<file path="src/rtl/spike_dec_pkg.sv">
// Shared types and helpers for the spike rate decoder.
// Holds default widths, the accumulate FSM state type and the saturating increment.
package spike_dec_pkg;

    localparam int DEF_N_LANES = 8;
    localparam int DEF_CNT_W   = 8;
    localparam int DEF_WIN_W   = 8;

    typedef enum logic {
        IDLE,
        ACCUM
    } state_e;

    // count + spike, pinned at all-ones instead of wrapping
    function automatic logic [DEF_CNT_W-1:0] sat_inc(
        input logic [DEF_CNT_W-1:0] count,
        input logic                 spike
    );
        if (spike && (count != '1)) begin
            return count + 1'b1;
        end
        return count;
    endfunction

endpackage

</file>
<file path="src/rtl/spike_lane_counter.sv">
// One saturating per-lane spike counter with synchronous clear.
// Ports: clk, rst (async high), clear, en, spike; sat_count = count incl. this cycle's spike.
module spike_lane_counter
    import spike_dec_pkg::*;
#(
    parameter int CNT_W = DEF_CNT_W
) (
    input  logic             clk,
    input  logic             rst,
    input  logic             clear,
    input  logic             en,
    input  logic             spike,
    output logic [CNT_W-1:0] sat_count
);

    logic [CNT_W-1:0] count_q;
    logic [CNT_W-1:0] count_d;

    // sat_count is what the counter would hold after this cycle, so the
    // window-end cycle's own spike can be captured in the snapshot.
    if (CNT_W == DEF_CNT_W) begin : g_pkg_inc
        assign sat_count = sat_inc(count_q, spike);
    end else begin : g_gen_inc
        assign sat_count = (spike && (count_q != '1)) ? count_q + 1'b1 : count_q;
    end

    always_comb begin
        count_d = count_q;
        if (clear) begin
            count_d = '0;
        end else if (en) begin
            count_d = sat_count;
        end
    end

    always_ff @(posedge clk or posedge rst) begin
        if (rst) begin
            count_q <= '0;
        end else begin
            count_q <= count_d;
        end
    end

endmodule

</file>
<file path="src/rtl/spike_rate_decoder.sv">
// Counts spikes per lane over a programmable window, streams a snapshot lane by lane
// over valid/ready and reports the argmax lane. Ports: clk, rst, enable, window_len,
// spike_in, out_valid/out_ready/out_lane/out_count/out_last, win_valid/win_lane/win_count, overrun.
module spike_rate_decoder
    import spike_dec_pkg::*;
#(
    parameter  int N_LANES = DEF_N_LANES,
    parameter  int CNT_W   = DEF_CNT_W,
    parameter  int WIN_W   = DEF_WIN_W,
    localparam int LANE_W  = $clog2(N_LANES)
) (
    input  logic              clk,
    input  logic              rst,
    input  logic              enable,
    input  logic [WIN_W-1:0]  window_len,
    input  logic [N_LANES-1:0] spike_in,
    output logic              out_valid,
    input  logic              out_ready,
    output logic [LANE_W-1:0] out_lane,
    output logic [CNT_W-1:0]  out_count,
    output logic              out_last,
    output logic              win_valid,
    output logic [LANE_W-1:0] win_lane,
    output logic [CNT_W-1:0]  win_count,
    output logic              overrun
);

    localparam logic [LANE_W-1:0] LAST_LANE = LANE_W'(N_LANES - 1);

    state_e            state_q, state_d;
    logic [WIN_W-1:0]  len_q, len_d;
    logic [WIN_W-1:0]  cyc_q, cyc_d;
    logic              cnt_clr, cnt_en, win_end;

    logic [N_LANES-1:0][CNT_W-1:0] sat_all;
    logic [N_LANES-1:0][CNT_W-1:0] snap_q, snap_d;

    logic              busy_q, busy_d;
    logic [LANE_W-1:0] lane_q, lane_d;
    logic [LANE_W-1:0] best_lane_q, best_lane_d;
    logic [CNT_W-1:0]  best_cnt_q, best_cnt_d;
    logic [LANE_W-1:0] win_lane_q, win_lane_d;
    logic [CNT_W-1:0]  win_cnt_q, win_cnt_d;
    logic              win_valid_q, win_valid_d;
    logic              overrun_q, overrun_d;

    logic              xfer, last_xfer, capture, take;
    logic [CNT_W-1:0]  cur_cnt;
    logic [LANE_W-1:0] fb_lane;
    logic [CNT_W-1:0]  fb_cnt;

    for (genvar i = 0; i < N_LANES; i++) begin : g_lane
        spike_lane_counter #(
            .CNT_W(CNT_W)
        ) u_cnt (
            .clk      (clk),
            .rst      (rst),
            .clear    (cnt_clr),
            .en       (cnt_en),
            .spike    (spike_in[i]),
            .sat_count(sat_all[i])
        );
    end

    assign win_end = (state_q == ACCUM) && enable && (cyc_q == len_q - 1'b1);

    // Accumulate FSM: window end restarts counters in the same edge (no gap).
    always_comb begin
        state_d = state_q;
        len_d   = len_q;
        cyc_d   = cyc_q;
        cnt_clr = 1'b0;
        cnt_en  = 1'b0;
        unique case (state_q)
            IDLE: begin
                cnt_clr = 1'b1;
                if (enable && (window_len != '0)) begin
                    state_d = ACCUM;
                    len_d   = window_len;
                    cyc_d   = '0;
                end
            end
            ACCUM: begin
                if (!enable) begin
                    state_d = IDLE;
                    cnt_clr = 1'b1;
                    cyc_d   = '0;
                end else if (win_end) begin
                    cnt_clr = 1'b1;
                    cyc_d   = '0;
                    if (window_len == '0) begin
                        state_d = IDLE;
                    end else begin
                        len_d = window_len;
                    end
                end else begin
                    cnt_en = 1'b1;
                    cyc_d  = cyc_q + 1'b1;
                end
            end
            default: state_d = IDLE;
        endcase
    end

    // Drain: busy_q is still set on the out_last transfer edge, so a window
    // ending on that edge is dropped.
    assign xfer      = busy_q && out_ready;
    assign last_xfer = xfer && (lane_q == LAST_LANE);
    assign capture   = win_end && !busy_q;
    assign cur_cnt   = snap_q[lane_q];

    // Lane 0 seeds the running best; strict > keeps ties on the lower lane.
    assign take    = (lane_q == '0) || (cur_cnt > best_cnt_q);
    assign fb_lane = take ? lane_q : best_lane_q;
    assign fb_cnt  = take ? cur_cnt : best_cnt_q;

    always_comb begin
        busy_d      = busy_q;
        lane_d      = lane_q;
        snap_d      = snap_q;
        best_lane_d = best_lane_q;
        best_cnt_d  = best_cnt_q;
        win_lane_d  = win_lane_q;
        win_cnt_d   = win_cnt_q;
        win_valid_d = 1'b0;
        overrun_d   = overrun_q;
        if (capture) begin
            busy_d = 1'b1;
            lane_d = '0;
            snap_d = sat_all;
        end else if (xfer) begin
            best_lane_d = fb_lane;
            best_cnt_d  = fb_cnt;
            if (last_xfer) begin
                busy_d      = 1'b0;
                lane_d      = '0;
                win_lane_d  = fb_lane;
                win_cnt_d   = fb_cnt;
                win_valid_d = 1'b1;
            end else begin
                lane_d = lane_q + 1'b1;
            end
        end
        if (!enable) begin
            overrun_d = 1'b0;
        end else if (win_end && busy_q) begin
            overrun_d = 1'b1;
        end
    end

    always_ff @(posedge clk or posedge rst) begin
        if (rst) begin
            state_q     <= IDLE;
            len_q       <= '0;
            cyc_q       <= '0;
            snap_q      <= '0;
            busy_q      <= 1'b0;
            lane_q      <= '0;
            best_lane_q <= '0;
            best_cnt_q  <= '0;
            win_lane_q  <= '0;
            win_cnt_q   <= '0;
            win_valid_q <= 1'b0;
            overrun_q   <= 1'b0;
        end else begin
            state_q     <= state_d;
            len_q       <= len_d;
            cyc_q       <= cyc_d;
            snap_q      <= snap_d;
            busy_q      <= busy_d;
            lane_q      <= lane_d;
            best_lane_q <= best_lane_d;
            best_cnt_q  <= best_cnt_d;
            win_lane_q  <= win_lane_d;
            win_cnt_q   <= win_cnt_d;
            win_valid_q <= win_valid_d;
            overrun_q   <= overrun_d;
        end
    end

    assign out_valid = busy_q;
    assign out_lane  = lane_q;
    assign out_count = cur_cnt;
    assign out_last  = busy_q && (lane_q == LAST_LANE);
    assign win_valid = win_valid_q;
    assign win_lane  = win_lane_q;
    assign win_count = win_cnt_q;
    assign overrun   = overrun_q;

endmodule

</file>
<file path="config.mk">
export PLATFORM = asap7
export DESIGN_NAME = spike_rate_decoder
export DESIGN_NICKNAME = d
export VERILOG_FILES = /design/src/rtl/spike_dec_pkg.sv /design/src/rtl/spike_lane_counter.sv /design/src/rtl/spike_rate_decoder.sv
export SDC_FILE = /design/constraint.sdc
export NUM_CORES = 1
export LEC_CHECK = 0
export BUFFER_PORTS_ARGS = -buffer_cell BUFx2_ASAP7_75t_R
export CORE_UTILIZATION = 61
export CORNER = BC
export DETAILED_ROUTE_END_ITERATION = 10
export PLACE_DENSITY = 0.81
export SYNTH_ARGS = -nofsm -noshare
export SYNTH_HDL_FRONTEND = slang
export SYNTH_SLANG_ARGS = --single-unit
export TNS_END_PERCENT = 1
</file>
<file path="constraint.sdc">
# times in ps, capacitances in fF
create_clock -name clk -period 1002 [get_ports clk]
set_clock_uncertainty 5 [all_clocks]
set_input_delay 150.3 -clock clk [delete_from_list [all_inputs] [get_ports clk]]
set_output_delay 150.3 -clock clk [all_outputs]
set_load 5 [all_outputs]
</file>
Yosys cells after proc, flatten, opt, wreduce, memory -nomap -nowiden
Cells that the tools add are included.

word-level totals
  word-level logic and storage cells = 160
  input port bits = 20
  flip-flop bits (word level) = 173

cells by class
  equal/unequal tests = 15
  reductions and logical operators = 28
  order comparisons = 2
  multiplexer cells = 75
  $add $sub $neg = 11
  bitwise gates (word level) = 2

operator list
  operator               count
  $mux W8                41
  $add A8 B1 Y8 const B  9
  $ne A8 B8 Y1 const B   8
  $pmux W8 S2            2
  $mux W1                25
  $bmux W8 S3            1
  $logic_and A1 B1 Y1    16
  $mux W3                4
  $eq A8 B8 Y1           1
  $gt A8 B8 Y1           1
  $logic_not A8 Y1       1
  $reduce_bool A8 Y1     1
  $sub A8 B1 Y8 const B  1
  $ne A2 B2 Y1 const B   3
  $reduce_bool A2 Y1     3
  $lt A3 B4 Y1 const B   1
  $ne A2 B1 Y1 const B   2
  $pmux W1 S2            2
  $reduce_and A2 Y1      2
  $reduce_and A4 Y1      1
  $add A3 B1 Y3 const B  1
  $eq A3 B3 Y1 const B   1
  $logic_not A3 Y1       1
  $reduce_and A3 Y1      1
  other kinds (3)        4

Logic depth before layout (Yosys ltp)
Gate-level depths: netlist of run 1.

  depth in word-level cells = 8
  gate-level depth with buffers = 13
  gate-level depth less buffers = 10

Modules after synthesis
Synthesis of run 1 repeated with hierarchy kept, for this count alone.

unflattened totals
  cells, all modules = 1147
  area, all modules = 160.715 um^2

modules (own cells, without submodules)
  module              times used  area an instance (um^2)  cells an instance  seq. area each (um^2)
  spike_rate_decoder  1           89.682                   595                41.320
  spike_lane_counter  8           8.879                    69                 3.033

Worst setup path before layout of run 1
OpenSTA, ideal clock, no wires.

  path type = input port to flip-flop
  start = in spike_in[1]
  end = reg snap_q[14] (netlist bit)
  cell stages on the path = 8
  setup time = 14.8 ps
  setup slack = 673.6 ps
  arrival = 308.7 ps
  data required time = 982.2 ps
  path through = AND2x2 -> OAI21x1 -> OR3x1 -> OR2x2 -> OR3x1 -> XOR2x2 -> AND4x1 -> AO21x1

on the way
  word-level cells in the longest chain between the ends = 3

RTL lines
  item                  line                       source
  start, declared       spike_rate_decoder.sv:16   input logic [N_LANES-1:0] spike_in,
  $logic_and A1 B1 Y1   spike_dec_pkg.sv:19        if (spike && (count != '1)) begin
  $mux W1               spike_dec_pkg.sv:19
  $mux W8               spike_dec_pkg.sv:22        return count;
  end signal, assigned  spike_rate_decoder.sv:169  snap_q <= snap_d;
  end, declared         spike_rate_decoder.sv:36   logic [N_LANES-1:0][CNT_W-1:0] snap_q, snap_d;

No other way between the ends.
A chain may end at the register's enable or synchronous reset.

Final worst setup path of run 1
  start = reg len_q[0]
  end = reg snap_q[37] (netlist bit)

on the way
  word-level cells in the longest chain between the ends = 4

RTL lines
  item                    line                       source
  start, declared         spike_rate_decoder.sv:31   logic [WIN_W-1:0] len_q, len_d;
  start signal, assigned  spike_rate_decoder.sv:167  len_q <= len_d;
  $sub A8 B1 Y8           spike_rate_decoder.sv:65   assign win_end = (state_q == ACCUM) && enable && (cyc_q == len_q - 1'b1);
  $eq A8 B8 Y1            spike_rate_decoder.sv:65
  $logic_and A1 B1 Y1     spike_rate_decoder.sv:65
  $logic_and A1 B1 Y1     spike_rate_decoder.sv:109  assign capture = win_end && !busy_q;

No other way between the ends.

==> results of run 1 <==
==> worst register-to-register path: stages, from the launching register on <==
cell         delay (ps)
DFFASRHQNx1          58
AND3x1               35
AND2x2               21
XNOR2x2              24
AND4x1               10
OA211x2              26
AND4x1               54
NAND3x2             140
BUFx3                73
NOR2x1               33
AOI21x1              12
==> layer usage <==
metal  wire (um)  vias to the layer above
M2           878                     4878
M6             0                        0
M7             0                        -
M5            29                        0
M1             -                     3242
M3          1160                      431
M4           195                       29
==> through the flow <==
stage               total power [mW]  utilization
finish                         0.869        0.699
global route                   0.895        0.699
CTS                            0.869        0.699
detailed placement             0.649        0.675
global placement               0.646        0.675
floorplan                      0.622            -
==> worst max-delay path by stage <==
| stage | depth (start not counted) | to | slack, ps |
|---|---|---|---|
| floorplan | 1 | best_cnt_q[0]$_DFFE_PP0P_ | 521 |
| global placement | 10 | snap_q[37]$_DFFE_PP0P_ | 514 |
| detailed placement | 10 | snap_q[37]$_DFFE_PP0P_ | 510 |
| CTS | 5 | out_count[5] | 495 |
| global route | 10 | snap_q[37]$_DFFE_PP0P_ | 477 |
| finish | 10 | snap_q[37]$_DFFE_PP0P_ | 492 |
==> cell type report <==
type / instances / area, um2 / share of cell area
Clock buffer: 25 / 4.46 / 0.0295
Tap cell: 108 / 3.15 / 0.0208
Inverter: 79 / 3.54 / 0.0234
Multi-Input combinational cell: 605 / 62.7 / 0.414
Sequential cell: 173 / 65.6 / 0.433
Timing Repair Buffer: 49 / 3.69 / 0.0244
Tie cell: 173 / 7.57 / 0.0500
Clock inverter: 7 / 0.642 / 0.00424
==> synth_stat cells (2+ instances only) <==
cell         count  area, um2
XOR2x2          40       6.42
AO221x1          2      0.292
NAND2x1        101       8.84
AO32x1           4      0.467
NOR2x1          18       1.57
INVx1           77       3.37
AND4x1          19       1.94
BUFx6f           6      0.875
NAND3x1          3      0.481
NOR3x1           7       1.12
OR3x1           27       2.36
OR4x1           23       2.35
AO21x2           2      0.204
OAI21x1         38       4.43
XNOR2x2          6      0.962
AND2x2          98       8.57
AO33x2           4      0.583
AO22x1           8       1.05
AO21x1          51       4.46
BUFx12f          2      0.525
DFFASRHQNx1    173       65.6
AOI22x1          4      0.583
OR2x2           18       1.57
AO22x2           2      0.292
BUFx2           34       2.48
AOI21x1          6      0.700
OA21x2          85       8.68
OA211x2         14       1.63
AND3x1          14       1.22
==> sequential cells by signal (all words and copies together) (netlist names) <==
signal	cells
win_valid	1
g_lane.u_cnt.count_q	64
best_lane_q	3
win_lane	3
snap_q	64
state_q	1
out_valid	1
overrun	1
cyc_q	8
win_count	8
len_q	8
best_cnt_q	8
out_lane	3
==> power groups by stage <==
stage	combinational (mW)	clock, mW	sequential (mW)
floorplan	0.369	0	0.253
global placement	0.381	0	0.266
detailed placement	0.383	0	0.266
CTS	0.384	0.224	0.261
global route	0.399	0.232	0.264
finish	0.384	0.223	0.262
==> cell families after synthesis <==
group,after synthesis,synth area share
flip-flops,173,0.483
adder cells (fa/ha/maj),1,0.000966
AO/OA/AOI/OAI,227,0.181
AND/OR/NAND/NOR,331,0.224
XOR/XNOR,46,0.0543
buffers and inverters,123,0.0559
other,1,0.000322
==> key figures, run 1 <==
Outcome
  – Run status: completed

Floorplan
  – Initial core utilization: 0.627
  – Die Wd: 16.9 um
  – Die Ht: 16.9 um
  – Row count: 54
  – Core area: 217 um2
  – DIE AREA: 286 um2
  – I/O pins: 46

Global routing
  – M4 layer usage reported by global route: 0.0227
  – Vias in the first global route: 7755
  – First-pass GRT wire length: 3740 um
  – GRT Total Usage: 0.0993
  – GRT Max-Usage Layer: M2
  – Largest net degree at the start of global routing: 105
  – M3 Resource Use GR: 0.200
  – Grt total ovfl: 0
  – M2 GRT Util: 0.249

Clock network
  – CTS Hold Buffers Added: 0
  – TritonCTS sink count: 173
  – Num CTS Buffers: 17
  – Worst-path clk slew: 15 ps
  – H-tree Lvls: 4
  – Setup Fix Bufs, Post-CTS: 0
  – PostCTS Resize Cnt: 0
  – CTS Buffer Depth: 2
  – Clock Latency Late Sink: 63 ps
  – CTS root buf: BUFx4
  – CTS tree: done

Timing
  – Final worst-path setup slack: 492 ps
  – RSZ-0062 raised after global routing: false
  – # setup viols final: 0
  – Slew HR: 0.0286
  – Fin crit share: 0.509
  – Hold Slack: 33.7 ps
  – Minimum clock period: 510 ps
  – Setup_tns: 0 ps
  – Final Hold Fails: 0
  – Final Max Slew Viols: 0
  – Peak Freq: 1.96 GHz
  – Worst-Margin Slew: 311 ps

Cells and area
  – Antenna cells: 0
  – Fin nets: 1118
  – Share of layout cells above drive strength 1: 0.326
  – Post-route insts no fill: 1219
  – Commonest cells after routing, fill and taps aside: DFFASRHQNx1 (173), TIEHIx1 (173), NAND2x1 (101)
  – Area grow syn2layout: 11.4%
  – Fillcell total: 1116
  – Final Instance Area: 151 um2

Worst setup path
  – Critical path type: register to register
  – CP top delay family: simple AND/OR/NAND/NOR gates
  – Crit path DAT: 551 ps
  – Worst reg2reg endpoint: snap_q[37]$_DFFE_PP0P_
  – Startpoint types: register
  – Worst r2r src: len_q[0]$_DFFE_PP0P_
  – Crit-path cells: AND3x1 -> AND2x2 -> XNOR2x2 -> AND4x1 -> OA211x2 -> AND4x1 -> NAND3x2 -> BUFx3 -> NOR2x1 -> AOI21x1
  – Critical Path RT: 1043 ps
  – Worst path slowest cell: NAND3x2
  – Crit path max fanout: 75
  – CP Buf/Inv Count: 1
  – Worst setup path startpoint: len_q[0]$_DFFE_PP0P_
  – Max stage delay on crit path: 134 ps
  – Flop-to-flop setup slack: 492 ps
  – Most common cell on crit path: AND4x1
  – Setup crit end kind: register
  – R2R depth: 10

Synthesis
  – Synthesis-stage register bit count: 173
  – Yosys cell types: 45
  – Post-synthesis cell count: 902
  – Seq/Total Area, Yosys: 0.483
  – Yosys warning count: 1
  – Post-Syn Area: 136 um2
  – Prevailing post-synth register cell: DFFASRHQNx1
  – Async S/R FF share, synth: 1.00
  – Mean Syn Cell Area: 0.151 um2

Placement
  – Placed cell count: 1187
  – Post-place setup slack: 510 ps
  – RD Place Congestion: 0.591
  – Port-buffer cells: 45
  – Area after DPL: 146 um2
  – Hpwl dp: 1620 um

Power and ir drop
  – Logic gate share of total power: 0.442
  – Peak VDD IR: 0.00364 V
  – Clk pwr share: 0.257
  – Sw Ratio: 0.413
  – Power Internal: 0.510 mW
  – Total leakage power: 77.9 nW
  – Switching pwr: 0.359 mW
  – Flop pwr share: 0.301
  – P per Cell Area: 5740 nW/um2

Worst hold path
  – HP Start: win_count[5]$_DFFE_PP0P_
  – WHS Endpoint: win_count[5]$_DFFE_PP0P_
  – Hold Path Class: register to register
  – Hold path cells: 1

Drt
  – Drt wl/cell: 1.86 um
  – Via Count: 8580
  – Initial DRC count: 218
  – Number of remaining DRC errors: 0
  – Drt total wl: 2260 um
  – DR pass1 iterations: 4
  – DRT antenna net count: 0
  – Routed vias/inst: 7.04

Run
  – Max-Cap Viols: 0
(Power assumes the default switching activity.)
==> inputs of run 2 (changes only) <==
--- a/config.mk
+++ b/config.mk
@@ -6,10 +6,10 @@
 export NUM_CORES = 1
 export LEC_CHECK = 0
 export BUFFER_PORTS_ARGS = -buffer_cell BUFx2_ASAP7_75t_R
-export CORE_UTILIZATION = 61
+export CORE_UTILIZATION = 56
 export CORNER = BC
 export DETAILED_ROUTE_END_ITERATION = 10
-export PLACE_DENSITY = 0.81
+export PLACE_DENSITY = 0.79
 export SYNTH_ARGS = -nofsm -noshare
 export SYNTH_HDL_FRONTEND = slang
 export SYNTH_SLANG_ARGS = --single-unit
==> constraint.sdc (replaced) <==
# times in ps, capacitances in fF
create_clock -name clk -period 467 [get_ports clk]
set_clock_uncertainty 5 [all_clocks]
set_input_delay 70.05 -clock clk [delete_from_list [all_inputs] [get_ports clk]]
set_output_delay 70.05 -clock clk [all_outputs]
set_load 5 [all_outputs]
==> run 2 against run 1 <==
Combinational power rose by 120%. Largest power group unchanged. Fmax is 31% higher. Hold slack lost 21 ps. Sequential power up 110%. Clock power is 120% higher. Flip-flop and latch count unchanged. Worst setup slack got worse by 420 ps. Wire length up 5.6%.
==> key figures, run 2 (synthesized netlist as in run 1, its figures left out) <==
Clock network
  – Setup Fix Bufs, Post-CTS: 0 (unchanged)
  – CTS root buf: BUFx4
  – TritonCTS sink count: 173 (unchanged)
  – Worst-path clk slew: 16 ps (about the same)
  – CTS tree: done
  – CTS Hold Buffers Added: 0 (unchanged)
  – CTS Buffer Depth: 2 (unchanged)
  – Num CTS Buffers: 17 (unchanged)
  – PostCTS Resize Cnt: 0 (unchanged)
  – H-tree Lvls: 4 (unchanged)
  – Clock Latency Late Sink: 65 ps (about the same)

Worst setup path
  – Setup crit end kind: register
  – Critical Path RT: 510 ps (-534 ps)
  – Crit path max fanout: 25 (-67%)
  – Startpoint types: register
  – Crit path DAT: 433 ps (-118 ps)
  – Critical path type: register to register

Placement
  – Hpwl dp: 1740 um (+7.3%)
  – Port-buffer cells: 45 (unchanged)
  – RD Place Congestion: 0.597 (+1.0%)

Power and ir drop
  – Sw Ratio: 0.424 (+0.0104)
  – Logic gate share of total power: 0.450 (+0.008)
  – Power Internal: 1.09 mW (+110%)
  – P per Cell Area: 12300 nW/um2 (+110%)
  – Pwr Total: 1.88 mW (+120%)
  – Peak VDD IR: 0.00887 V (+140%)
  – Flop pwr share: 0.291 (-0.010)
  – Clk pwr share: 0.259 (+0.002)
  – Total leakage power: 79.3 nW (+1.8%)
  – Switching pwr: 0.798 mW (+120%)

Global routing
  – Largest net degree at the start of global routing: 104 (-0.95%)
  – First-pass GRT wire length: 3890 um (+4.1%)
  – GRT Total Usage: 0.0975 (-0.00180)
  – Vias in the first global route: 7889 (+1.7%)
  – Grt total ovfl: 0 (unchanged)

Floorplan
  – DIE AREA: 309 um2 (+7.9%)
  – Row count: 57 (+5.6%)
  – Die Ht: 17.6 um (+3.9%)
  – I/O pins: 46 (unchanged)
  – Core area: 239 um2 (+10%)
  – Die Wd: 17.6 um (+3.9%)
  – Initial core utilization: 0.569 (-0.0579)

Drt
  – DR pass1 iterations: 4 (unchanged)
  – Initial DRC count: 237 (+8.7%)
  – Via Count: 8820 (+2.8%)
  – Drt total wl: 2390 um (+5.6%)
  – DRT antenna net count: 0 (unchanged)
  – Number of remaining DRC errors: 0 (unchanged)
  – Routed vias/inst: 7.15 (+1.6%)
  – Drt wl/cell: 1.94 um (+4.4%)

Worst hold path
  – Hold Path Class: input port to async pin

Cells and area
  – Area grow syn2layout: 12.8%
  – Fin nets: 1126 (+0.72%)
  – Top Registers: g_lane.u_cnt.count_q: 64 flops, snap_q: 64 flops
  – Commonest cells after routing, fill and taps aside: DFFASRHQNx1 (173), TIEHIx1 (173), NAND2x1 (101)
  – Share of layout cells above drive strength 1: 0.331 (+0.00482)
  – Antenna cells: 0 (unchanged)
  – Fillcell total: 1230 (+10%)

Timing
  – Slew HR: 0.0597 (+0.0311)
  – Minimum clock period: 391 ps (-120 ps)
  – Setup_tns: 0 ps (unchanged)
  – RSZ-0062 raised after global routing: false
  – Final Hold Fails: 0 (unchanged)
  – Worst-Margin Slew: 301 ps (-9.96 ps)
  – Fin crit share: 0.836 (+0.327)
  – Final Max Slew Viols: 0 (unchanged)
  – # setup viols final: 0 (unchanged)
  – Peak Freq: 2.56 GHz (+31%)

Outcome
  – Run status: completed

Run
  – Max-Cap Viols: 0 (unchanged)
run 2: cell types whose count changed in the layout (fill, tap and decap cells not counted), moves of 2 or more:
cell	previous run	this run
BUFx6f	1	5
BUFx3	3	7
BUFx8	5	2
CKINVDCx6p67	0	2
BUFx2	48	46
INVx5	3	5
run 2: final cells by class:
class	instances	area [um2]	share of cell area
tap	114	3.32	0.0217
sequential	173	65.6	0.428
clock inverter	11	1.78	0.0116
clock buffer	21	4.02	0.0263
multi-input combinational	605	62.7	0.410
inverter	79	3.54	0.0231
timing repair buffer	57	4.62	0.0302
tie	173	7.57	0.0494
run 2: worst paths after layout:
kind / startpoint / end / slack, ps / cells after the start
min in group clk: window_len[4] / len_q[4]$_DFFE_PP0P_ / 14 / 2
min: rst / win_valid$_DFF_PP0_ / 12 / 3
max in group asynchronous: rst / cyc_q[0]$_DFFE_PP0P_ / 340 / 3
max: out_lane[0]$_DFFE_PP0P_ / best_cnt_q[3]$_DFFE_PP0P_ / 76 / 10
min reg2reg: best_lane_q[2]$_DFFE_PP0P_ / best_lane_q[2]$_DFFE_PP0P_ / 34 / 1
max reg2reg: out_lane[0]$_DFFE_PP0P_ / best_cnt_q[3]$_DFFE_PP0P_ / 76 / 10
run 2: stage by stage:
step,worst slack [ps],cells,cell area [um2],utilization,hold WS [ps]
global placement,88.0,1201,147,0.618,33.3
detailed placement,84.1,1201,147,0.618,33.5
finish,76.4,1233,153,0.642,12.3
global route,66.8,1233,153,0.642,10.3
floorplan,66.3,1074,143,-,32.2
CTS,81.8,1233,153,0.642,13.2
run 2: power groups by stage:
stage	Combinational [mW]	Clock, mW	Sequential (mW)
after global placement	0.835	0	0.556
after floorplan	0.792	0	0.542
after CTS	0.845	0.492	0.547
after global routing	0.880	0.510	0.551
final	0.847	0.488	0.548
after detailed placement	0.843	0	0.557
run 2: routing by layer:
metal  vias to the layer above  GRT usage  wire length [um]
M6                           0          0                 0
M5                           0     0.0194                40
M7                           -          0                 0
M2                        4970      0.234               878
M3                         545      0.201              1230
M1                        3258          -                 -
M4                          47     0.0240               240
run 2: worst max-delay path, stage by stage (launching register included):
cell and delay [ps]:
DFFASRHQNx1 82, BUFx3 39, NAND2x1 8, OA211x2 26, OR3x1 31, AO21x1 20, AO211x2 19, OR4x1 42
AO31x2 46, NAND2x2 29, OA21x2 21
==> inputs of run 3 (changes only) <==
--- a/config.mk
+++ b/config.mk
@@ -6,10 +6,10 @@
 export NUM_CORES = 1
 export LEC_CHECK = 0
 export BUFFER_PORTS_ARGS = -buffer_cell BUFx2_ASAP7_75t_R
-export CORE_UTILIZATION = 56
+export CORE_UTILIZATION = 61
 export CORNER = BC
 export DETAILED_ROUTE_END_ITERATION = 10
-export PLACE_DENSITY = 0.79
+export PLACE_DENSITY = 0.81
 export SYNTH_ARGS = -nofsm -noshare
 export SYNTH_HDL_FRONTEND = slang
 export SYNTH_SLANG_ARGS = --single-unit
==> constraint.sdc (replaced) <==
# times in ps, capacitances in fF
create_clock -name clk -period 360 [get_ports clk]
set_clock_uncertainty 5 [all_clocks]
set_input_delay 54 -clock clk [delete_from_list [all_inputs] [get_ports clk]]
set_output_delay 54 -clock clk [all_outputs]
set_load 5 [all_outputs]
==> run 3 against run 2 <==
Critical path type unchanged. Flip-flop and latch count unchanged. Combinational power rose by 33%. Critical path depth is the same. Register-to-register slack worse by 59 ps. Largest cell class unchanged.
==> key figures, run 3 (synthesized netlist as in run 1, its figures left out) <==
Drt
  – M2 wire length: 884 um (+0.68%)
  – Drt wl/cell: 1.87 um (-3.7%)
  – DR pass1 iterations: 4 (unchanged)
  – Drt total wl: 2320 um (-2.8%)
  – Initial DRC count: 199 (-16%)
  – Routed vias/inst: 7.04 (-1.6%)
  – Via Count: 8752 (-0.77%)
  – DRT antenna net count: 0 (unchanged)
  – M3 wire length: 1180 um (-4.1%)
  – Max layer used: M5
  – DR WL M4: 210 um (-13%)
  – Number of remaining DRC errors: 0 (unchanged)

Worst hold path
  – HP Start: enable
  – Hold Path Class: input port to register

Timing
  – Fin crit share: 0.951 (+0.115)
  – Final Hold Fails: 0 (unchanged)
  – Setup_tns: 0 ps (unchanged)
  – RSZ-0062 raised after global routing: false
  – # setup viols final: 0 (unchanged)
  – Worst-Margin Slew: 161 ps (-140 ps)
  – Peak Freq: 2.92 GHz (+14%)
  – Slew HR: 0.496 (+0.437)
  – Minimum clock period: 342 ps (-48.2 ps)
  – Hold Slack: 6.09 ps (-6.16 ps)
  – Final Max Slew Viols: 0 (unchanged)

Worst setup path
  – Startpoint types: register
  – Crit-path cells: BUFx3 -> OA211x2 -> OR3x1 -> AO21x1 -> AO211x2 -> OR4x1 -> AO31x2 -> BUFx6f -> OA21x2 -> AO22x2
  – Critical Path RT: 413 ps (-97 ps)
  – Setup crit end kind: register
  – Crit path DAT: 395 ps (-38 ps)
  – Crit path max fanout: 18 (-28%)
  – Worst path slowest cell: DFFASRHQNx1
  – Max stage delay on crit path: 65 ps (-18 ps)
  – Worst r2r src: out_lane[1]$_DFFE_PP0P_
  – Critical path type: register to register
  – Worst setup path startpoint: out_lane[1]$_DFFE_PP0P_

Cells and area
  – Fillcell total: 1084 (-12%)
  – Commonest cells after routing, fill and taps aside: DFFASRHQNx1 (173), TIEHIx1 (173), NAND2x1 (101)
  – Final Util: 0.711 (+0.0688)
  – Area grow syn2layout: 13.3%
  – Share of layout cells above drive strength 1: 0.341 (+0.0100)
  – Antenna cells: 0 (unchanged)
  – Top Registers: g_lane.u_cnt.count_q: 64 flops, snap_q: 64 flops
  – Fin nets: 1144 (+1.6%)

Power and ir drop
  – P per Cell Area: 15800 nW/um2 (+29%)
  – Pwr Total: 2.43 mW (+29%)
  – Peak VDD IR: 0.00905 V (+2.0%)
  – Total leakage power: 80.5 nW (+1.5%)

Clock network
  – TritonCTS sink count: 173 (unchanged)
  – CTS root buf: BUFx4
  – CTS tree: done
  – Worst-path clk slew: 12 ps (-3 ps)
  – Setup Fix Bufs, Post-CTS: 0 (unchanged)
  – CTS Buffer Depth: 2 (unchanged)
  – Num CTS Buffers: 17 (unchanged)
  – H-tree Lvls: 4 (unchanged)
  – Clock Latency Late Sink: 64 ps (about the same)
  – PostCTS Resize Cnt: 0 (unchanged)
  – CTS Hold Buffers Added: 8 (+8)

Placement
  – Hpwl dp: 1730 um (-0.14%)
  – RD Place Congestion: 0.584 (-2.1%)
  – Port-buffer cells: 45 (unchanged)

Run
  – Max-Cap Viols: 0 (unchanged)

Floorplan
  – Die Ht: 16.9 um (-3.7%)
  – I/O pins: 46 (unchanged)
  – Row count: 54 (-5.3%)
  – Core area: 217 um2 (-9.2%)
  – DIE AREA: 286 um2 (-7.3%)
  – Die Wd: 16.9 um (-3.7%)
  – Initial core utilization: 0.627 (+0.0579)

Global routing
  – Largest net degree at the start of global routing: 63 (-39%)
  – Vias in the first global route: 7934 (+0.57%)
  – First-pass GRT wire length: 3830 um (-1.6%)
  – GRT Total Usage: 0.102 (+0.00494)
  – Grt total ovfl: 0 (unchanged)

Outcome
  – Run status: completed
## run 3: metal layers
metal | up-vias | track usage
M1 | 3293 | -
M2 | 4938 | 0.251
M3 | 475 | 0.207
M4 | 46 | 0.0239
M5 | 0 | 0.0228
M6 | 0 | 0
M7 | - | 0
## run 3: area by class of cell
cell class	count	area [um2]	share of cell area
Sequential cell	173	65.6	0.426
Tap cell	108	3.15	0.0205
Timing Repair Buffer	75	6.25	0.0406
Tie cell	173	7.57	0.0492
Clock inverter	7	0.860	0.00559
Clock buffer	24	4.24	0.0276
Inverter	79	3.54	0.0230
Multi-Input combinational cell	605	62.7	0.408
## run 3: through the flow
| stage | area (um2) | std cells | worst slack [ps] |
|---|---|---|---|
| 2_1_floorplan | 143 | 1074 | 50.3 |
| 3_3_place_gp | 148 | 1205 | 26.7 |
| 6_report | 154 | 1244 | 17.5 |
| 3_5_place_dp | 148 | 1205 | 23.3 |
| 4_1_cts | 154 | 1244 | 19.2 |
| 5_1_grt | 154 | 1244 | 9.17 |
## run 3: final timing paths
check / endpoint / slack, ps / cells past startpoint
max in group asynchronous: len_q[4]$_DFFE_PP0P_ / 239 / 3
min in group asynchronous: win_count[4]$_DFFE_PP0P_ / 6 / 2
worst min-delay path: overrun$_DFFE_PP0P_ / 6 / 2
worst min register to register: best_lane_q[2]$_DFFE_PP0P_ / 33 / 1
worst max register to register: win_count[1]$_DFFE_PP0P_ / 18 / 10
worst max-delay path: win_count[1]$_DFFE_PP0P_ / 18 / 10
## run 3: where the power goes
part / switching (mW) / internal, mW / total (mW)
Clock: 0.273 / 0.333 / 0.606
Combinational: 0.669 / 0.463 / 1.13
Sequential: 0.0625 / 0.633 / 0.696
## run 3: worst max-delay path, delay by kind of cell, from the launching register on
family	cells	cell delay [ps]
and+or+nand+nor	2	60
AOI/OAI and AO/OA	6	141
DFF	1	65
buffers and inverters	2	61
